This run uses the IHP SG13G2 PDK with a modified .lib file. The gates' delay, capacitance and power values were changed, so the results differ from those of the original IHP SG13G2. The other PDK files (.lef, .gds, wire RC) are unchanged.

$ cat src/rtl/seq_detect_param_if.sv
// Bus interface for seq_detect_param.
//   master : drives enable/pattern/overlap/in/in_valid/clear, observes results
//   slave  : the detector; receives controls and serial data, drives
//            o_out (match pulse), o_match_count, o_sat and o_state
interface seq_detect_param_if #(
    parameter int unsigned PAT_W = 4,
    parameter int unsigned CNT_W = 8
);
    logic             i_enable;
    logic [PAT_W-1:0] i_pattern;
    logic             i_overlap;
    logic             i_in;
    logic             i_in_valid;
    logic             i_clear;
    logic             o_out;
    logic [CNT_W-1:0] o_match_count;
    logic             o_sat;
    logic [1:0]       o_state;

    modport master (
        output i_enable, i_pattern, i_overlap, i_in, i_in_valid, i_clear,
        input  o_out, o_match_count, o_sat, o_state
    );

    modport slave (
        input  i_enable, i_pattern, i_overlap, i_in, i_in_valid, i_clear,
        output o_out, o_match_count, o_sat, o_state
    );
endinterface

$ cat src/rtl/seq_detect_param.sv
// Parametrised serial pattern detector with runtime-programmable pattern,
// overlapping/non-overlapping modes, registered match pulse and a
// saturating match counter with sticky saturation flag.
// Ports:
//   i_clock : system clock, rising edge
//   i_reset : synchronous active-low reset
//   bus     : seq_detect_param_if.slave (controls, serial data, results)
module seq_detect_param #(
    parameter int unsigned PAT_W = 4,
    parameter int unsigned CNT_W = 8
) (
    input logic               i_clock,
    input logic               i_reset,
    seq_detect_param_if.slave bus
);

    localparam int unsigned FILL_W = $clog2(PAT_W + 1);

    typedef enum logic [1:0] {
        ST_IDLE = 2'd0,
        ST_FILL = 2'd1,
        ST_RUN  = 2'd2
    } state_t;

    state_t            r_state;
    logic [PAT_W-1:0]  r_hist;
    logic [FILL_W-1:0] r_fill;
    logic [PAT_W-1:0]  r_pat;
    logic              r_ovl;
    logic              r_out;
    logic [CNT_W-1:0]  r_cnt;
    logic              r_sat;

    state_t            w_state_n;
    logic [PAT_W-1:0]  w_hist_n;
    logic [FILL_W-1:0] w_fill_n;
    logic [PAT_W-1:0]  w_pat_n;
    logic              w_ovl_n;
    logic              w_out_n;
    logic [CNT_W-1:0]  w_cnt_n;
    logic              w_sat_n;
    logic              w_match;

    logic [PAT_W-1:0]  w_hist_sh;
    logic [FILL_W-1:0] w_fill_inc;
    logic              w_fill_full;

    // Candidate history/fill for a sampled bit; newest bit enters at the LSB
    assign w_hist_sh   = {r_hist[PAT_W-2:0], bus.i_in};
    assign w_fill_inc  = (r_fill == FILL_W'(PAT_W)) ? r_fill : r_fill + FILL_W'(1);
    assign w_fill_full = (w_fill_inc == FILL_W'(PAT_W));

    // State and datapath registers
    always_ff @(posedge i_clock) begin
        if (!i_reset) begin
            r_state <= ST_IDLE;
            r_hist  <= '0;
            r_fill  <= '0;
            r_pat   <= '0;
            r_ovl   <= 1'b0;
            r_out   <= 1'b0;
            r_cnt   <= '0;
            r_sat   <= 1'b0;
        end else begin
            r_state <= w_state_n;
            r_hist  <= w_hist_n;
            r_fill  <= w_fill_n;
            r_pat   <= w_pat_n;
            r_ovl   <= w_ovl_n;
            r_out   <= w_out_n;
            r_cnt   <= w_cnt_n;
            r_sat   <= w_sat_n;
        end
    end

    // Next-state, match detection and counter update
    always_comb begin
        w_state_n = r_state;
        w_hist_n  = r_hist;
        w_fill_n  = r_fill;
        w_pat_n   = r_pat;
        w_ovl_n   = r_ovl;
        w_out_n   = 1'b0;
        w_match   = 1'b0;
        w_cnt_n   = r_cnt;
        w_sat_n   = r_sat;

        case (r_state)
            ST_IDLE: begin
                // Pattern and mode are captured only here; the bit offered
                // on this cycle is not sampled.
                if (bus.i_enable) begin
                    w_pat_n   = bus.i_pattern;
                    w_ovl_n   = bus.i_overlap;
                    w_hist_n  = '0;
                    w_fill_n  = '0;
                    w_state_n = ST_FILL;
                end
            end
            ST_FILL, ST_RUN: begin
                if (!bus.i_enable) begin
                    // Dropping enable discards any match completing now
                    w_hist_n  = '0;
                    w_fill_n  = '0;
                    w_state_n = ST_IDLE;
                end else if (bus.i_in_valid) begin
                    w_hist_n = w_hist_sh;
                    w_fill_n = w_fill_inc;
                    if (w_fill_full) begin
                        w_state_n = ST_RUN;
                    end
                    if (w_fill_full && (w_hist_sh == r_pat)) begin
                        w_match = 1'b1;
                        w_out_n = 1'b1;
                        // Non-overlapping: require PAT_W fresh bits next time
                        if (!r_ovl) begin
                            w_fill_n  = '0;
                            w_state_n = ST_FILL;
                        end
                    end
                end
            end
            default: begin
                w_state_n = ST_IDLE;
            end
        endcase

        // Clear wins over a simultaneous match; the pulse is unaffected
        if (bus.i_clear) begin
            w_cnt_n = '0;
            w_sat_n = 1'b0;
        end else if (w_match) begin
            if (r_cnt == {CNT_W{1'b1}}) begin
                w_sat_n = 1'b1;
            end else begin
                w_cnt_n = r_cnt + CNT_W'(1);
            end
        end
    end

    assign bus.o_out         = r_out;
    assign bus.o_match_count = r_cnt;
    assign bus.o_sat         = r_sat;
    assign bus.o_state       = r_state;

endmodule

$ cat src/flat_wrapper.sv
// flat-port wrapper written by rule: the top's interface ports become plain ports
module seq_detect_param_flat 
#(
    parameter int unsigned PAT_W = 4,
    parameter int unsigned CNT_W = 8
)
  (i_clock, i_reset, bus_i_enable, bus_i_pattern, bus_i_overlap, bus_i_in, bus_i_in_valid, bus_i_clear, bus_o_out, bus_o_match_count, bus_o_sat, bus_o_state);
  seq_detect_param_if #(.PAT_W(PAT_W), .CNT_W(CNT_W)) bus_i ();
  input logic i_clock;
  input logic i_reset;
  input wire logic [$bits(bus_i.i_enable)-1:0] bus_i_enable;
  input wire logic [$bits(bus_i.i_pattern)-1:0] bus_i_pattern;
  input wire logic [$bits(bus_i.i_overlap)-1:0] bus_i_overlap;
  input wire logic [$bits(bus_i.i_in)-1:0] bus_i_in;
  input wire logic [$bits(bus_i.i_in_valid)-1:0] bus_i_in_valid;
  input wire logic [$bits(bus_i.i_clear)-1:0] bus_i_clear;
  output wire logic [$bits(bus_i.o_out)-1:0] bus_o_out;
  output wire logic [$bits(bus_i.o_match_count)-1:0] bus_o_match_count;
  output wire logic [$bits(bus_i.o_sat)-1:0] bus_o_sat;
  output wire logic [$bits(bus_i.o_state)-1:0] bus_o_state;
  assign bus_i.i_enable = bus_i_enable;
  assign bus_i.i_pattern = bus_i_pattern;
  assign bus_i.i_overlap = bus_i_overlap;
  assign bus_i.i_in = bus_i_in;
  assign bus_i.i_in_valid = bus_i_in_valid;
  assign bus_i.i_clear = bus_i_clear;
  assign bus_o_out = bus_i.o_out;
  assign bus_o_match_count = bus_i.o_match_count;
  assign bus_o_sat = bus_i.o_sat;
  assign bus_o_state = bus_i.o_state;
  seq_detect_param #(.PAT_W(PAT_W), .CNT_W(CNT_W)) u_core (.i_clock(i_clock), .i_reset(i_reset), .bus(bus_i));
endmodule
$ cat config.mk
export PLATFORM = ihp-sg13g2
export DESIGN_NAME = seq_detect_param_flat
export DESIGN_NICKNAME = d
export VERILOG_FILES = /design/src/rtl/seq_detect_param_if.sv /design/src/rtl/seq_detect_param.sv /design/src/flat_wrapper.sv
export SDC_FILE = /design/constraint.sdc
export NUM_CORES = 1
export LEC_CHECK = 0
export BUFFER_PORTS_ARGS = -buffer_cell sg13g2_buf_2
export CORE_MARGIN = 24
export CORE_UTILIZATION = 50
export CTS_BUF_LIST = sg13g2_buf_8
export CTS_CLUSTER_SIZE = 5
export DETAILED_ROUTE_END_ITERATION = 16
export LIB_FILES = /design/modified/sg13g2_stdcell_typ_1p20V_25C.lib
export PLACE_DENSITY = 0.73
export SYNTH_ARGS = -nofsm -noshare
export SYNTH_HDL_FRONTEND = slang
export SYNTH_SLANG_ARGS = --single-unit
$ cat constraint.sdc
create_clock -name i_clock -period 1.82 [get_ports i_clock]
set_input_delay 0.091 -clock i_clock [delete_from_list [all_inputs] [get_ports i_clock]]
set_output_delay 0.091 -clock i_clock [all_outputs]
set_load 0.01 [all_outputs]
$ cat ihp-sg13g2_excerpts/config.mk
# Excerpt of ihp-sg13g2/config.mk
# A value set with ?= is a default, which the design's own settings replace.
export DONT_USE_CELLS += \
sg13g2_lgcp_1 \
sg13g2_sighold \
sg13g2_slgcp_1 \
sg13g2_dfrbp_2
export IO_PLACER_V ?= Metal2
export IO_PLACER_H ?= Metal3
export MIN_ROUTING_LAYER    ?= Metal2
export MAX_ROUTING_LAYER    ?= Metal5
$ cat ihp-sg13g2_excerpts/tech.lef
# Excerpt of ihp-sg13g2/lef/sg13g2_tech.lef
LAYER Metal2
  TYPE ROUTING ;
  DIRECTION VERTICAL ;
  PITCH 0.48 ;
  WIDTH 0.20 ;
END Metal2
LAYER Metal3
  TYPE ROUTING ;
  DIRECTION HORIZONTAL ;
  PITCH 0.42 ;
  WIDTH 0.20 ;
END Metal3
LAYER Metal4
  TYPE ROUTING ;
  DIRECTION VERTICAL ;
  PITCH 0.48 ;
  WIDTH 0.20 ;
END Metal4
LAYER Metal5
  TYPE ROUTING ;
  DIRECTION HORIZONTAL ;
  PITCH 0.42 ;
  WIDTH 0.20 ;
END Metal5
# Excerpt of ihp-sg13g2/lef/sg13g2_stdcell.lef
SITE CoreSite
  CLASS CORE ;
  SIZE 0.48 BY 3.78 ;
END CoreSite
$ cat ihp-sg13g2_excerpts/setRC.tcl
# Excerpt of ihp-sg13g2/setRC.tcl
# Resistance in kohm and capacitance in pF, per um of wire. Final timing uses extracted values instead.
set_layer_rc -layer Metal2 -resistance 2.53519E-03 -capacitance 1.69121E-04
set_layer_rc -layer Metal3 -resistance 1.54329E-03 -capacitance 1.82832E-04
set_layer_rc -layer Metal4 -resistance 6.31424E-04 -capacitance 1.66454E-04
set_layer_rc -layer Metal5 -resistance 6.84051E-04 -capacitance 8.57431E-05
set_wire_rc -signal -resistance 2.07259E-03 -capacitance 1.73072E-04
set_wire_rc -clock -resistance 2.48603E-03 -capacitance 1.44812E-04
$ cat ihp-sg13g2_excerpts/modified/cells.lib
/* modified .lib: these are not the original PDK's values */
/* An excerpt, not the whole library; the values are the modified ones that the flow read. It holds,
   for a selection of cell families, the type with the most total area after synthesis of the first
   run. Some cells of the worst setup path after synthesis of the first run are included. Delay
   tables are given for some arcs of that path, cut to the rows and columns near its slews and
   loads. Of an arc's conditions, only those that set its delay on the path are kept. Further tables
   are examples, with their first few index points only. Other cells, attributes and tables are
   omitted. */
/* /design/modified/sg13g2_stdcell_typ_1p20V_25C.lib (modified) */
library (sg13g2_stdcell_typ_1p20V_25C) {
  delay_model : table_lookup;
  capacitive_load_unit (1,pf);
  leakage_power_unit : "1pW";
  time_unit : "1ns";
  voltage_unit : "1V";
  nom_voltage : 1.2;
  power_lut_template (POWER_7x7ds1) {
    variable_1 : input_transition_time;
    variable_2 : total_output_net_capacitance;
  }
  lu_table_template (TIMING_DELAY_7x7ds1) {
    variable_1 : input_net_transition;
    variable_2 : total_output_net_capacitance;
  }
  power_lut_template (passive_POWER_7x1ds1) {
    variable_1 : input_transition_time;
  }
  cell (sg13g2_a21oi_1) {
    area : 9.072;
    cell_leakage_power : 122.49;
    pin (Y) {
      direction : "output";
      function : "!((A1*A2)+B1)";
      timing () {
        related_pin : "A2";
        timing_sense : negative_unate;
        timing_type : combinational;
        cell_rise (TIMING_DELAY_7x7ds1) {
          index_1 ("0.0186, 0.0966");
          index_2 ("0.001, 0.0234");
          values ( \
            "0.0741764, 0.251709", \
            "0.112218, 0.29651" \
          );
        }
      }
      internal_power () {
        related_pin : "B1";
        rise_power (POWER_7x7ds1) {
          index_1 ("0.0186, 0.0966, 0.174");
          index_2 ("0.001, 0.0234");
          values ( \
            "0.0019843, 0.00238021", \
            "0.00193171, 0.00216001", \
            "0.00206797, 0.00209228" \
          );
        }
      }
    }
    pin (A1) {
      direction : "input";
      capacitance : 0.00310434;
    }
    pin (A2) {
      direction : "input";
      capacitance : 0.00314097;
    }
    pin (B1) {
      direction : "input";
      capacitance : 0.00296464;
    }
  }
  cell (sg13g2_and3_1) {
    area : 12.7008;
    cell_leakage_power : 175.994;
    pin (X) {
      direction : "output";
      function : "(A*B*C)";
      timing () {
        related_pin : "C";
        timing_sense : positive_unate;
        timing_type : combinational;
        cell_rise (TIMING_DELAY_7x7ds1) {
          index_1 ("0.0186, 0.0966, 0.174");
          index_2 ("0.001, 0.0234, 0.039");
          values ( \
            "0.175042, 0.303151, 0.378131", \
            "0.2244, 0.353619, 0.428432", \
            "0.259724, 0.391422, 0.466664" \
          );
        }
      }
    }
    pin (A) {
      direction : "input";
      capacitance : 0.00271322;
    }
    pin (B) {
      direction : "input";
      capacitance : 0.00269042;
    }
    pin (C) {
      direction : "input";
      capacitance : 0.00269905;
    }
  }
  cell (sg13g2_buf_4) {
    area : 14.5152;
    pin (X) {
      direction : "output";
      function : "A";
      timing () {
        related_pin : "A";
        timing_sense : positive_unate;
        timing_type : combinational;
        cell_fall (TIMING_DELAY_7x7ds1) {
          index_1 ("0.0966, 0.174");
          index_2 ("0.001, 0.0936, 0.156");
          values ( \
            "0.161749, 0.267389, 0.325013", \
            "0.201731, 0.31075, 0.368322" \
          );
        }
      }
    }
    pin (A) {
      direction : "input";
      capacitance : 0.00473875;
    }
  }
  cell (sg13g2_buf_8) {
    area : 23.5872;
    cell_leakage_power : 658.056;
    pin (X) {
      direction : "output";
      function : "A";
    }
    pin (A) {
      direction : "input";
      capacitance : 0.0109642;
    }
  }
  cell (sg13g2_dfrbpq_1) {
    area : 48.9888;
    cell_leakage_power : 775.984;
    pin (Q) {
      direction : "output";
      function : "IQ";
      timing () {
        related_pin : "CLK";
        timing_sense : non_unate;
        timing_type : rising_edge;
        cell_rise (TIMING_DELAY_7x7ds1) {
          index_1 ("0.0186, 0.0966, 0.174");
          index_2 ("0.001, 0.0234");
          values ( \
            "0.15006, 0.212694", \
            "0.186128, 0.249314", \
            "0.21077, 0.27384" \
          );
        }
      }
    }
    pin (CLK) {
      direction : "input";
      capacitance : 0.00271429;
      internal_power () {
        rise_power (passive_POWER_7x1ds1) {
          index_1 ("0.0186, 0.0966, 0.174");
          values ( \
            "0.0138085, 0.0133256, 0.0133586" \
          );
        }
      }
    }
    pin (D) {
      direction : "input";
      capacitance : 0.00139123;
    }
    pin (RESET_B) {
      direction : "input";
      capacitance : 0.00498493;
    }
    ff (IQ,IQN) {
      clear : "RESET_B'";
      clocked_on : "CLK";
      next_state : "D";
    }
  }
  cell (sg13g2_inv_1) {
    area : 5.4432;
    cell_leakage_power : 45.9923;
    pin (Y) {
      direction : "output";
      function : "!(A)";
      timing () {
        related_pin : "A";
        timing_sense : negative_unate;
        timing_type : combinational;
        cell_rise (TIMING_DELAY_7x7ds1) {
          index_1 ("0.0186, 0.0966, 0.174");
          index_2 ("0.001, 0.0234, 0.039");
          values ( \
            "0.0203591, 0.0840479, 0.126856", \
            "0.0394351, 0.126105, 0.170619", \
            "0.0489647, 0.15942, 0.209125" \
          );
        }
      }
    }
    pin (A) {
      direction : "input";
      capacitance : 0.00338359;
    }
  }
  cell (sg13g2_nand3_1) {
    area : 9.072;
    cell_leakage_power : 122.059;
    pin (Y) {
      direction : "output";
      function : "!(A*B*C)";
      internal_power () {
        related_pin : "C";
        rise_power (POWER_7x7ds1) {
          index_1 ("0.0186, 0.0966");
          index_2 ("0.001, 0.0234");
          values ( \
            "0.00370211, 0.00372087", \
            "0.00336791, 0.00355292" \
          );
        }
      }
    }
    pin (A) {
      direction : "input";
      capacitance : 0.00328294;
    }
    pin (B) {
      direction : "input";
      capacitance : 0.00343082;
    }
    pin (C) {
      direction : "input";
      capacitance : 0.00339625;
    }
  }
  cell (sg13g2_nand4_1) {
    area : 10.8864;
    pin (Y) {
      direction : "output";
      function : "!(A*B*C*D)";
      timing () {
        related_pin : "A";
        timing_sense : negative_unate;
        timing_type : combinational;
        cell_fall (TIMING_DELAY_7x7ds1) {
          index_1 ("0.0186, 0.0966");
          index_2 ("0.001, 0.0234");
          values ( \
            "0.0588565, 0.243296", \
            "0.0857823, 0.277586" \
          );
        }
      }
    }
    pin (A) {
      direction : "input";
      capacitance : 0.00327297;
    }
    pin (B) {
      direction : "input";
      capacitance : 0.00343179;
    }
    pin (C) {
      direction : "input";
      capacitance : 0.00345314;
    }
    pin (D) {
      direction : "input";
      capacitance : 0.00341925;
    }
  }
  cell (sg13g2_nor2_1) {
    area : 7.2576;
    cell_leakage_power : 101.996;
    pin (Y) {
      direction : "output";
      function : "!(A+B)";
      timing () {
        related_pin : "A";
        timing_sense : negative_unate;
        timing_type : combinational;
        cell_rise (TIMING_DELAY_7x7ds1) {
          index_1 ("0.0186, 0.0966");
          index_2 ("0.001, 0.0234");
          values ( \
            "0.0440453, 0.181563", \
            "0.0688911, 0.214242" \
          );
        }
      }
    }
    pin (A) {
      direction : "input";
      capacitance : 0.00389207;
    }
    pin (B) {
      direction : "input";
      capacitance : 0.0037364;
    }
  }
  cell (sg13g2_o21ai_1) {
    area : 9.072;
    cell_leakage_power : 150.702;
    pin (Y) {
      direction : "output";
      function : "!((A1+A2)*B1)";
      timing () {
        related_pin : "A1";
        timing_sense : negative_unate;
        timing_type : combinational;
        cell_rise (TIMING_DELAY_7x7ds1) {
          index_1 ("0.0186, 0.0966");
          index_2 ("0.001, 0.0234, 0.039");
          values ( \
            "0.0989254, 0.330968, 0.489856", \
            "0.141115, 0.378927, 0.538235" \
          );
        }
      }
    }
    pin (A1) {
      direction : "input";
      capacitance : 0.00394471;
    }
    pin (A2) {
      direction : "input";
      capacitance : 0.0039085;
    }
    pin (B1) {
      direction : "input";
      capacitance : 0.00375527;
    }
  }
  cell (sg13g2_or3_1) {
    area : 12.7008;
    cell_leakage_power : 138.992;
    pin (X) {
      direction : "output";
      function : "(A+B+C)";
    }
    pin (A) {
      direction : "input";
      capacitance : 0.00345033;
    }
    pin (B) {
      direction : "input";
      capacitance : 0.00336175;
    }
    pin (C) {
      direction : "input";
      capacitance : 0.0031961;
    }
  }
  cell (sg13g2_or4_1) {
    area : 14.5152;
    pin (X) {
      direction : "output";
      function : "(A+B+C+D)";
      timing () {
        related_pin : "D";
        timing_sense : positive_unate;
        timing_type : combinational;
        cell_fall (TIMING_DELAY_7x7ds1) {
          index_1 ("0.0186, 0.0966, 0.174");
          index_2 ("0.001, 0.0234, 0.039");
          values ( \
            "0.220926, 0.357079, 0.422856", \
            "0.261524, 0.398234, 0.463414", \
            "0.29916, 0.436496, 0.502155" \
          );
        }
      }
    }
    pin (A) {
      direction : "input";
      capacitance : 0.00344184;
    }
    pin (B) {
      direction : "input";
      capacitance : 0.00332121;
    }
    pin (C) {
      direction : "input";
      capacitance : 0.00327764;
    }
    pin (D) {
      direction : "input";
      capacitance : 0.00316845;
    }
  }
  cell (sg13g2_tiehi) {
    area : 7.2576;
    cell_leakage_power : 43.5496;
    pin (L_HI) {
      direction : "output";
      function : "1";
    }
  }
  cell (sg13g2_xor2_1) {
    area : 14.5152;
    cell_leakage_power : 216.236;
    pin (X) {
      direction : "output";
      function : "(A^B)";
      timing () {
        related_pin : "B";
        timing_sense : positive_unate;
        timing_type : combinational;
        when : "!A";
        cell_rise (TIMING_DELAY_7x7ds1) {
          index_1 ("0.0186, 0.0966");
          index_2 ("0.001, 0.0234");
          values ( \
            "0.0748588, 0.203347", \
            "0.106176, 0.236836" \
          );
        }
      }
    }
    pin (A) {
      direction : "input";
      capacitance : 0.00798593;
    }
    pin (B) {
      direction : "input";
      capacitance : 0.0071385;
    }
  }
}
Results with the modified .lib:
---- Word-level counts from Yosys, hierarchy flattened ----
Index checks and enable logic that the tools add are counted.
Widths: inputs -> output; s select.
storage, ports and cells
  word-level logic and storage cells ...... 52
  register bits after elaboration ......... 23
  input port bits ......................... 11
operators by class
  bitwise operators ....................... 2
  muxes and demuxes ....................... 22
  equal/unequal tests ..................... 8
  add/sub/neg operators ................... 2
  reductions and logical operators ........ 10
operator list
  cell                 count
  $mux 3               9
  $mux 2               6
  $pmux 3 s2           2
  $add 8x1->8 const B  1
  $eq 8x8->1 const B   1
  $reduce_and 2->1     4
  $eq 3x3->1 const B   2
  $eq 4x4->1           1
  $mux 1               4
  $pmux 2 s2           1
  $reduce_or 2->1      2
  $add 3x1->3 const B  1
  $ne 3x3->1 const B   1
  $reduce_and 3->1     1
  $eq 2x1->1 const B   1
  $eq 2x2->1 const B   1
  $logic_not 2->1      1
  $ne 2x2->1 const B   1
  $not 1->1            2
  $reduce_bool 2->1    1
  $logic_and 1x1->1    1

---- Longest topological paths before layout ----
Gate-level depths: netlist of the first run.
  word-level depth ........................ 9
  mapped depth ............................ 8
  gate-level depth less buffers ........... 5

---- Worst setup path after synthesis of the first run ----
Ideal clock, no wire load.
  path kind ............................... reg2reg
  from .................................... register u_core.r_state[1], in the netlist u_core.bus.o_state[1]
  to ...................................... register u_core.r_cnt[5], in the netlist u_core.bus.o_match_count[5]
  cell stages (with the launch flop) ...... 9
  slack ................................... 0.091 ns
  setup time .............................. 0.133 ns
  clock period less this slack ............ 1.729 ns
  arrival ................................. 1.596 ns
  buffers on the path ..................... 3
  path through ............................ dfrbpq_1 > buf_8 > xor2_1 > and3_1 > buf_2 > nand4_1 > buf_4 > or4_1 > a21oi_1
between the ends
  longest elaborated chain between the ends .. 4
RTL lines
  what                                      RTL line                text
  start: declaration                        seq_detect_param.sv:25  state_t r_state;
  start signal: assignment                  seq_detect_param.sv:65  r_state <= w_state_n;
  $eq 2x1->1 or $eq 2x2->1 (tied branches)  seq_detect_param.sv:88  case (r_state)
  $reduce_or 2->1 *                         seq_detect_param.sv:88
  $mux 1 *                                  seq_detect_param.sv:88
  $reduce_and 2->1 (no line) *              n/a
  end signal: assignment                    seq_detect_param.sv:71  r_cnt <= w_cnt_n;
  end: declaration                          seq_detect_param.sv:31  logic [CNT_W-1:0] r_cnt;
Every way passes the cells marked *; elsewhere a longest branch is shown, timed or not.
A chain may end at the register's enable or synchronous reset.

---- Worst setup path in the final report of the first run ----
  from .................................... register u_core.r_state[1], in the netlist u_core.bus.o_state[1]
  to ...................................... register u_core.r_cnt[3], in the netlist u_core.bus.o_match_count[3]
The elaborated chain is that of the path after synthesis.

---- The excerpt's cells in the synthesized netlist of the first run ----
cells by type
  library cell      count  total area (um2)
  dfrbpq_1          23     1,126.7
  a21oi_1           18     163.3
  nand3_1           13     117.9
  o21ai_1           11     99.8
  nor2_1            11     79.8
  xor2_1            5      72.6
  nand4_1           6      65.3
  inv_1             9      49.0
  or3_1             3      38.1
  or4_1             2      29.0
  and3_1            2      25.4
  buf_8             1      23.6
  buf_4             1      14.5
  tiehi             1      7.3
  other types (15)  38     362.7
  total             144    2,275.1

---- Worst setup path after synthesis of the first run, arc by arc ----
Ideal clock, no wire load.
start of the path
  path kind ............................... reg2reg
  launch clock arrival .................... 0.0000 ns
arcs
  library cell  pins      edge in and out  input slew (ns)  output load (pF)  arc delay (ns)
  dfrbpq_1      CLK to Q  rise to rise     0.0000           0.0212            0.1977
  buf_8         A to X    rise to rise     0.0907           0.0372            0.1704
  xor2_1        B to X    rise to rise     0.0565           0.0063            0.1207
  and3_1        C to X    rise to rise     0.0894           0.0034            0.2337
  buf_2         A to X    rise to rise     0.0582           0.0226            0.1758
  nand4_1       A to Y    rise to fall     0.0942           0.0045            0.1152
  buf_4         A to X    fall to fall     0.1213           0.0379            0.2170
  or4_1         D to X    fall to fall     0.0748           0.0031            0.2629
  a21oi_1       A2 to Y   fall to rise     0.0699           0.0014            0.1023
at the end point
  arrival ................................. 1.5957 ns
  required time ........................... 1.6870 ns
  slack ................................... 0.0912 ns

Results with the modified .lib:
==> results of run 1 <==
==> cell usage after synthesis, types with 2 or more instances <==
cell and instances:
nand4_1 6, buf_1 2, xor2_1 5, nor2_1 11, a21o_1 2, and3_1 2
nand3_1 13, a22oi_1 4, nand2_1 15, or3_1 3, o21ai_1 11, nand2b_1 3
a21oi_1 18, inv_1 9, dfrbpq_1 23, nand3b_1 2, and2_1 2, or4_1 2
==> logic make-up after synthesis <==
kind of cell | count (synthesis) | synth area share [%]
other cells | 1 | 0.319
simple gates | 65 | 26.9
buf+inv | 14 | 4.86
compound gates | 35 | 14.6
flops | 23 | 49.5
xor+xnor | 6 | 3.83
==> final cells by class <==
class	count	area (um^2)	share of cell area, %
Clock inverter	1	5.44	0.192
Timing Repair Buffer	38	334	11.8
Sequential cell	23	1130	39.9
Multi-Input combinational cell	106	1030	36.3
Tie cell	23	167	5.89
Clock buffer	5	118	4.16
Inverter	9	49.0	1.73
==> tightest hold or removal path, stage by stage <==
cell     delay [ps]
buf_2            90
nand3_1          40
a21oi_1          70
==> metal layers <==
layer	GRT usage, %	routed length (um)
Metal5	0	0
Metal4	0	57
Metal3	6.50	1610
Metal2	12.1	2510
==> worst min path at each step <==
stage	startpoint	endpoint	slack (ps)	cells after the start
CTS	bus_i_overlap	u_core.r_ovl	70	3
floorplan	i_reset	u_core.bus.o_state[0]	190	2
global route	bus_i_overlap	u_core.r_ovl	70	3
global placement	u_core.bus.o_sat	u_core.bus.o_sat	300	2
detailed placement	u_core.bus.o_sat	u_core.bus.o_sat	310	2
finish	bus_i_pattern[3]	u_core.r_pat[3]	70	3
==> what timing repair did <==
action / CTS / global route
endpoints found under the setup margin: 2 / 4
hold endpoints to repair: 0 / 0
resized for setup: 1 / 6
setup buffers: 0 / 6
pin swaps: 0 / 4
==> state kept, by name, summed over array words and instances (netlist names) <==
name	count
u_core.r_pat	4
u_core.bus.o_state	2
u_core.bus.o_sat	1
u_core.bus.o_out	1
u_core.r_hist	3
u_core.r_fill	3
u_core.r_ovl	1
u_core.bus.o_match_count	8
==> per-stage QoR <==
stage | std cells | util [%] | TNS (ps) | cell area [um^2] | power (mW)
floorplan | 166 | - | 0 | 2430 | 0.915
global placement | 193 | 61.3 | 0 | 2650 | 0.932
detailed placement | 193 | 61.3 | -4.71 | 2650 | 0.933
CTS | 199 | 64.2 | 0 | 2770 | 1.24
global route | 205 | 65.7 | 0 | 2840 | 1.27
finish | 205 | 65.7 | 0 | 2840 | 1.24
==> power by group <==
| group | switching, mW | internal, mW | total, mW |
|---|---|---|---|
| registers | 0.00377 | 0.863 | 0.866 |
| clock network | 0.125 | 0.185 | 0.311 |
| logic | 0.0362 | 0.0219 | 0.0582 |
| total | 0.165 | 1.07 | 1.24 |
==> results.md, run 1 <==
- Core outline area: 4320 um^2
- Worst-Skew Late Latency: 250 ps
- Worst path cell trace: xor2_1, and3_2, nand4_1, buf_8, or3_1, a21oi_1
- Max-slew violations: 0
- Area growth from synthesis to layout: 24.6%
- Worst min path class: in2reg
- Initial antenna violation count: 0
- Max-fanout violation count: 0
- Vias in the first global route: 1153
- Pre-antenna DRT Iters: 4
- All-Layer GR Usage: 4.48%
- WL per Instance: 20.4 um
- Drt drc: 0
- Die W: 115 um
- Most frequent cells in the layout: buf_2 (23), tiehi (23), dfrbpq_1 (20)
- Share of layout cells above drive strength 1: 17.1%
- Worst hold margin: 74.9 ps
- Crit path max-delay cell type: and3_2
- Placement Setup Slack: -3.61 ps
- Syn Area/Cell: 15.8 um^2
- Final Cycle Share: 92.6%
- Root buf cell: buf_8
- Crit. path cell count: 6
- Setup WS post-layout: 134 ps
- Synth top area cells: dfrbpq_1 (50%), a21oi_1 (7.2%), nand3_1 (5.2%), nand2_1 (4.8%), o21ai_1 (4.4%)
- Initial Util: 52.7%
- Die ar.: 13300 um^2
- Yosys reg bits: 23
- CP startpoint: u_core.bus.o_state[1]
- Depth of the most critical reg-to-reg path: 6
- Setup violators final: 0
- Chip height: 115 um
- Number of library cell types mapped by synthesis: 29
- First-pass GRT wire length: 6850 um
- CTS Buf Count: 5
- Setup CP Type: reg2reg
- Site row count: 17
- Area leader, netlist: dfrbpq_1
- Final WL: 4180 um
- Clock H-tree levels: 2
- Critical path launch point type: flop
- Worst r2r src: u_core.bus.o_state[1]
- RSZ-0062 raised after global routing: no
- Synth warnings: 1
- Reg2reg end: u_core.bus.o_match_count[3]
- Taps Inserted: 0
- Tmin final: 1690 ps
- Antenna violation net count after detailed routing: 0
- Lkg Pwr: 92.0 nW
- Syn Inst Count: 144
- Fmax: 593 MHz
- Ys flop type: dfrbpq_1
- Clock-pin slew on the worst setup and hold paths: 50 ps
- Total congestion overflow: 0
- Fillers: 242
- Worst endpoint required time: 1940 ps
- Setup crit end: u_core.bus.o_match_count[3]
- Crit-path max FO: 8
- Kind of cell adding the most delay to the critical path: simple AND/OR/NAND/NOR gates
- Total of max-cap violations: 0
- Seq/Total Area, Yosys: 49.5%
- DP Wirelength: 3320 um
- Clk sink count: 23
- Fin Clk Skew: 3.83 ps
- Critical Path AT: 1800 ps
- Final GP Congestion: 0.465
- Worst slew pin tran: 294 ps
- Via count: 1122
- Max_slew headroom: 88.3%
- Reg2Reg Setup Slack: 130 ps
- Starting DRT DRC Count: 53
- I/O pin total: 23
- Worst vdd ir: 3.47 mV
- Pwr dens: 436 nW/um^2
- Hold-fix buffers, CTS: 0
- Netlist Area Pre-Place: 2280 um^2
- CP peak stage delay: 310 ps
- Antenna cells: 0
- Avg Vias per Cell: 5.47
- CTS tree: built
- Buf/Inv on CP: 1
- Largest net degree at the start of global routing: 9
- Port Buffers: 22
- Post-synth top area share: 49.5%
- Status: finished, final reports clean
- Clock buffer depth: 2
- Crit. End Element: flop
- Nets: 217
- Final Hold Vio Count: 0
Note: power is estimated with default switching activity, not from simulation.
==> inputs of run 2 (changes only) <==
- HOLD_SLACK_MARGIN: not set -> 0.12
Results with the modified .lib:
==> results.md, run 2 (synthesis gave the netlist of run 1 again) <==
- Critical Path AT: 1800 ps (about the same)
- Fmax: 593 MHz (about the same)
- Lkg Pwr: 89.8 nW (-2.4%)
- Hold path cells: 3 (unchanged)
- Chip height: 115 um (unchanged)
- Die W: 115 um (unchanged)
- Reg2reg end: u_core.bus.o_match_count[3]
- Clock H-tree levels: 2 (unchanged)
- Final GP Congestion: 0.465 (unchanged)
- Area growth from synthesis to layout: 28.9%
- Initial antenna violation count: 0 (unchanged)
- Drt drc: 0 (unchanged)
- CTS Buf Count: 5 (unchanged)
- Antenna violation net count after detailed routing: 0 (unchanged)
- Worst r2r src: u_core.bus.o_state[1]
- Worst hold margin: 138 ps (+62.8 ps)
- Starting DRT DRC Count: 61 (+15%)
- DP Wirelength: 3320 um (unchanged)
- Vias in the first global route: 1178 (+2.2%)
- Worst slew pin tran: 285 ps (-9.69 ps)
- Site row count: 17 (unchanged)
- Hold path start: i_reset
- Max-slew violations: 0 (unchanged)
- Depth of the most critical reg-to-reg path: 6 (unchanged)
- DR WL Metal3: 1630 um (+1.6%)
- Most frequent cells in the layout: buf_2 (23), tiehi (23), dfrbpq_1 (20)
- Crit. End Element: flop
- Total of max-cap violations: 0 (unchanged)
- First-pass GRT wire length: 7030 um (+2.5%)
- Setup CP Type: reg2reg
- Largest net degree at the start of global routing: 9 (unchanged)
- Worst endpoint required time: 1940 ps (about the same)
- Final WL: 4290 um (+2.7%)
- Antenna cells: 0 (unchanged)
- Share of layout cells above drive strength 1: 16.6% (-0.49 points)
- Pwr dens: 424 nW/um^2 (-2.7%)
- Wire length on Metal2: 2530 um (+0.56%)
- Status: finished, final reports clean
- Pre-antenna DRT Iters: 4 (unchanged)
- I/O pin total: 23 (unchanged)
- Clock-pin slew on the worst setup and hold paths: 50 ps (about the same)
- Max_slew headroom: 88.6% (+0.39 points)
- Die ar.: 13300 um^2 (unchanged)
- Via count: 1182 (+5.3%)
- RSZ-0062 raised after global routing: no
- Crit-path max FO: 8 (unchanged)
- Total congestion overflow: 0 (unchanged)
- Setup violators final: 0 (unchanged)
- Worst vdd ir: 3.30 mV (-4.7%)
- Largest register FFs: 8 (unchanged)
- Clk sink count: 23 (unchanged)
- Final Cycle Share: 92.6% (about the same)
- Worst-Skew Late Latency: 250 ps (about the same)
- Port Buffers: 22 (unchanged)
- All-Layer GR Usage: 4.60% (+0.12 points)
- Core outline area: 4320 um^2 (unchanged)
- Max-fanout violation count: 0 (unchanged)
- WL per Instance: 20.3 um (-0.24%)
- Hold Path Sink: u_core.bus.o_state[0]
- CTS tree: built
- Critical path launch point type: flop
- Nets: 223 (+2.8%)
- Reg2Reg Setup Slack: 130 ps (about the same)
- Placed insts: 193 (unchanged)
- Finished Cell Area: 2930 um^2 (+3.5%)
- WL Metal4: 109 um (+91%)
- Post-Layout Cell Count: 211 (+2.9%)
- Clock buffer depth: 2 (unchanged)
- Fin Clk Skew: 4.38 ps (+0.552 ps)
- Tmin final: 1690 ps (-0.340 ps)
- Initial Util: 52.7% (unchanged)
- Placed Instance Area: 2650 um^2 (unchanged)
- Final Hold Vio Count: 0 (unchanged)
- Avg Vias per Cell: 5.60 (+2.4%)
- Worst min path class: in2reg
- Root buf cell: buf_8
- Taps Inserted: 0 (unchanged)
[run 2: cell count changes in the layout (fill, tap and decap cells not counted)]
cell | previous run | this run
dlygate4sd3_1 | 0 | 6
[run 2: cell type report]
type	count	area [um^2]
Fill cell	233	1380
Clock inverter	1	5.44
Sequential cell	23	1130
Tie cell	23	167
Multi-Input combinational cell	106	1030
Inverter	9	49.0
Clock buffer	5	118
Timing Repair Buffer	44	432
[run 2: power breakdown]
part           internal [mW]  switching, mW
combinational         0.0282         0.0377
clock                  0.185          0.126
sequential             0.862        0.00376
[run 2: critical path, cell delays in order, from the launching register on]
cell and delay [ps]:
dfrbpq_2 210, xor2_1 140, and3_2 300, nand4_1 280, buf_8 260, or3_1 230
a21oi_1 130
[run 2: how the worst max path moves through the flow]
stage                          start                     endpoint
2_1_floorplan  u_core.bus.o_state[1]  u_core.bus.o_match_count[5]
3_3_place_gp   u_core.bus.o_state[1]  u_core.bus.o_match_count[2]
3_5_place_dp   u_core.bus.o_state[1]  u_core.bus.o_match_count[1]
4_1_cts        u_core.bus.o_state[1]  u_core.bus.o_match_count[1]
5_1_grt        u_core.bus.o_state[1]  u_core.bus.o_match_count[1]
6_report       u_core.bus.o_state[1]  u_core.bus.o_match_count[3]
[run 2: per-layer routing]
layer   share of wire [%]  track usage, %  vias to the layer above
Metal1                  -               -                      638
Metal2                 59            12.6                      517
Metal3                 38            6.55                       25
Metal4                2.5               0                        2
Metal5               0.47               0                        -
[run 2: stage by stage]
stage	util (%)	setup WS (ps)	power [mW]	setup TNS, ps
after floorplan	-	91.2	0.915	0
after global placement	61.3	92.7	0.932	0
after detailed placement	61.3	-3.61	0.933	-4.71
after CTS	66.5	54.7	1.25	0
after global routing	67.9	17.0	1.28	0
final	67.9	135	1.24	0
[run 2: repair_timing]
action	4_1_cts	5_1_grt
gates resized for setup	1	6
hold buffers	6	0
setup buffers	0	6
pin swaps	0	4
setup endpoints to repair	2	4
endpoints found under the hold margin	6	0
==> inputs of run 3 (changes only) <==
- ABC_AREA: not set -> 1
Results with the modified .lib:
==> results.md, run 3 <==
- DP Wirelength: 3350 um (+0.89%)
- Switching pwr: 0.195 mW (+16%)
- Number of library cell types mapped by synthesis: 21 (-28%)
- Ys flop type: dfrbpq_1
- Comb pwr share: 7.5% (+2.2 points)
- CTS tree: built
- First-pass GRT wire length: 6750 um (-3.9%)
- Pwr dens: 445 nW/um^2 (+5.1%)
- Clock buffer depth: 2 (unchanged)
- CTS Buf Count: 5 (unchanged)
- Largest register FFs: 8 (unchanged)
- Site row count: 17 (unchanged)
- Max-slew violations: 0 (unchanged)
- Pre-antenna DRT Iters: 4 (unchanged)
- Critical path launch point type: flop
- Final Hold Vio Count: 0 (unchanged)
- Netlist Area Pre-Place: 2410 um^2 (+6.1%)
- Core outline area: 4440 um^2 (+2.9%)
- Final TNS setup: 0 ps (unchanged)
- Post-synthesis simple-gate area fraction: 33.1% (+6.2 points)
- Depth of the most critical reg-to-reg path: 5 (-1)
- Die ar.: 13800 um^2 (+3.5%)
- Total congestion overflow: 0 (unchanged)
- Starting DRT DRC Count: 50 (-18%)
- Count leader, synth: nand2_1
- Kind of cell adding the most delay to the critical path: simple AND/OR/NAND/NOR gates
- Hold Path Sink: u_core.r_pat[0]
- Buf/Inv on CP: 1 (unchanged)
- Share of layout cells above drive strength 1: 19.7% (+3.1 points)
- Metal3 Resource Use GR: 6.97% (+0.41 points)
- Tmin final: 1360 ps (-323 ps)
- All-Layer GR Usage: 4.31% (-0.29 points)
- Worst min path class: in2reg
- Reg2Reg Setup Slack: 460 ps (+320 ps)
- Largest net degree at the start of global routing: 9 (unchanged)
- Main combinational cell family by area after synthesis: simple AND/OR/NAND/NOR gates
- Clk pwr share: 24.2% (-0.9 points)
- Antenna violation net count after detailed routing: 0 (unchanged)
- Syn Area/Cell: 13.6 um^2 (-14%)
- Crit path max-delay cell type: buf_1
- I/O pin total: 23 (unchanged)
- Hold path cells: 3 (unchanged)
- Critical Path AT: 1490 ps (-310 ps)
- Crit. End Element: flop
- Seq/Total Area, Yosys: 46.7% (-2.8 points)
- Sw frac: 15.0% (+1.5 points)
- Grt Metal4 use: 0% (unchanged)
- RSZ-0062 raised after global routing: no
- Internal Power: 1.10 mW (+2.3%)
- Postcts setup bufs: 0 (unchanged)
- Taps Inserted: 0 (unchanged)
- Commonest non-fill, non-tap cell in the layout: nand2_1
- Fmax: 734 MHz (+24%)
- Flop pwr share: 68.4% (-1.2 points)
- Max-fanout violation count: 0 (unchanged)
- Worst-Skew Late Latency: 250 ps (about the same)
- Xor/xnor share of the synthesized area: 5.41% (+1.6 points)
- Final Cycle Share: 74.8% (-18 points)
- Nets: 240 (+7.6%)
- Crit-path max FO: 8 (unchanged)
- Reg2reg end: u_core.r_pat[2]
- Via count: 1119 (-5.3%)
- Initial Util: 54.3% (+1.6 points)
- Worst slew pin tran: 362 ps (+76.9 ps)
- Design Power: 1.30 mW (+4.1%)
- Syn Inst Count: 177 (+23%)
- Setup CP Type: reg2reg
- Metal2 usage: 10.7% (-1.9 points)
- Finished Cell Area: 2910 um^2 (-0.87%)
- Worst vdd ir: 3.87 mV (+17%)
- Hold path start: bus_i_pattern[0]
- Avg Vias per Cell: 4.91 (-12%)
- Status: finished, final reports clean
- Synth top area cells: dfrbpq_1 (47%), nand2_1 (11%), nor2_1 (6.3%), inv_1 (6.1%), nand2_2 (3.6%)
- Clock-pin slew on the worst setup and hold paths: 50 ps (about the same)
- Die W: 117 um (+1.7%)
- Mux cell area share after synthesis: 0% (unchanged)
- CP peak stage delay: 300 ps (about the same)
- Final GP Congestion: 0.480 (+3.2%)
- Drt drc: 0 (unchanged)
- Global routing's busiest layer: Metal2
- Core Util, Final: 65.5% (-2.5 points)
- Clk sink count: 23 (unchanged)
- Worst path cell trace: nor2_1, nand2_1, buf_1, o21ai_1, a21oi_1
- Clock H-tree levels: 2 (unchanged)
- Worst endpoint required time: 1950 ps (about the same)
- Port Buffers: 22 (unchanged)
- Antenna cells: 0 (unchanged)
- Total of max-cap violations: 0 (unchanged)
- Fillers: 255 (+9.4%)
- Post-synth top cells: nand2_1 (37), inv_1 (27), dfrbpq_1 (23)
- Synth warnings: 1 (unchanged)
- Vias in the first global route: 1166 (-1.0%)
- WL per Instance: 17.6 um (-13%)
- Yosys reg bits: 23 (unchanged)
- Final WL: 4010 um (-6.5%)
- Lkg Pwr: 94.9 nW (+5.6%)
- Area leader, netlist: dfrbpq_1
- Worst r2r src: u_core.bus.o_state[0]
- Chip height: 117 um (+1.7%)
- Post-synthesis compound-gate area fraction: 6.61% (-8.0 points)
- Max_slew headroom: 85.6% (-3.1 points)
- Fin Clk Skew: 5.55 ps (+1.17 ps)
- Area growth from synthesis to layout: 20.5%
- Setup violators final: 0 (unchanged)
- Root buf cell: buf_8
- Placed Instance Area: 2770 um^2 (+4.6%)
- Initial antenna violation count: 0 (unchanged)
- Most frequent cells in the layout: nand2_1 (37), inv_1 (28), dfrbpq_1 (23), tiehi (23), buf_2 (22)
- Post-synth top area share: 46.7% (-2.8 points)
-- run 3: kinds of logic after synthesis --
group           after synthesis
compound gates               17
flops                        23
simple gates                 95
other cells                   1
xor+xnor                      9
buf+inv                      32
-- run 3: repair_timing --
| item | 4_1_cts | 5_1_grt |
|---|---|---|
| setup endpoints to repair | 0 | 0 |
| resized for setup | 0 | 0 |
| hold buffers | 1 | 0 |
| endpoints found under the hold margin | 6 | 0 |
-- run 3: area by class of cell --
class	instances	area [um^2]	area share (%)
Clock buffer	5	118	4.05
Clock inverter	1	5.44	0.187
Inverter	30	172	5.93
Multi-Input combinational cell	121	1090	37.4
Sequential cell	23	1130	38.7
Tie cell	23	167	5.74
Timing Repair Buffer	25	230	7.92
-- run 3: through the flow --
step           hold WS [ps]  setup slack, ps  instances
5_1_grt                 146              352        228
3_3_place_gp            309              521        221
3_5_place_dp            313              475        221
4_1_cts                 132              451        228
6_report                143              458        228
2_1_floorplan           252              661        199
-- run 3: worst max-delay path by stage --
stage	from	end	cells past startpoint
floorplan	u_core.bus.o_match_count[2]	u_core.bus.o_match_count[5]	10
global placement	u_core.bus.o_state[0]	u_core.r_pat[2]	5
detailed placement	u_core.bus.o_state[0]	u_core.r_pat[2]	5
CTS	u_core.bus.o_state[0]	u_core.r_pat[2]	5
global route	u_core.bus.o_state[0]	u_core.r_pat[2]	5
finish	u_core.bus.o_state[0]	u_core.r_pat[2]	5
-- run 3: power groups by stage --
stage,logic (mW),clock network [mW],registers (mW)
2_1_floorplan,0.0719,0,0.897
3_3_place_gp,0.0917,0,0.898
3_5_place_dp,0.0944,0,0.898
4_1_cts,0.0958,0.328,0.885
5_1_grt,0.109,0.345,0.886
6_report,0.0965,0.313,0.886
-- run 3: routing by layer --
layer / up-vias / routed length [um] / share of wire [%]
Metal3: 10 / 1720 / 43
Metal5: - / 0 / 0
Metal4: 0 / 41 / 1.0
Metal2: 470 / 2250 / 56
Metal1: 639 / - / -
-- run 3: worst register-to-register path, stage delays in order (launching register included) --
cell,delay (ps)
dfrbpq_1,220
nor2_1,210
nand2_1,190
buf_1,300
o21ai_1,230
a21oi_1,80
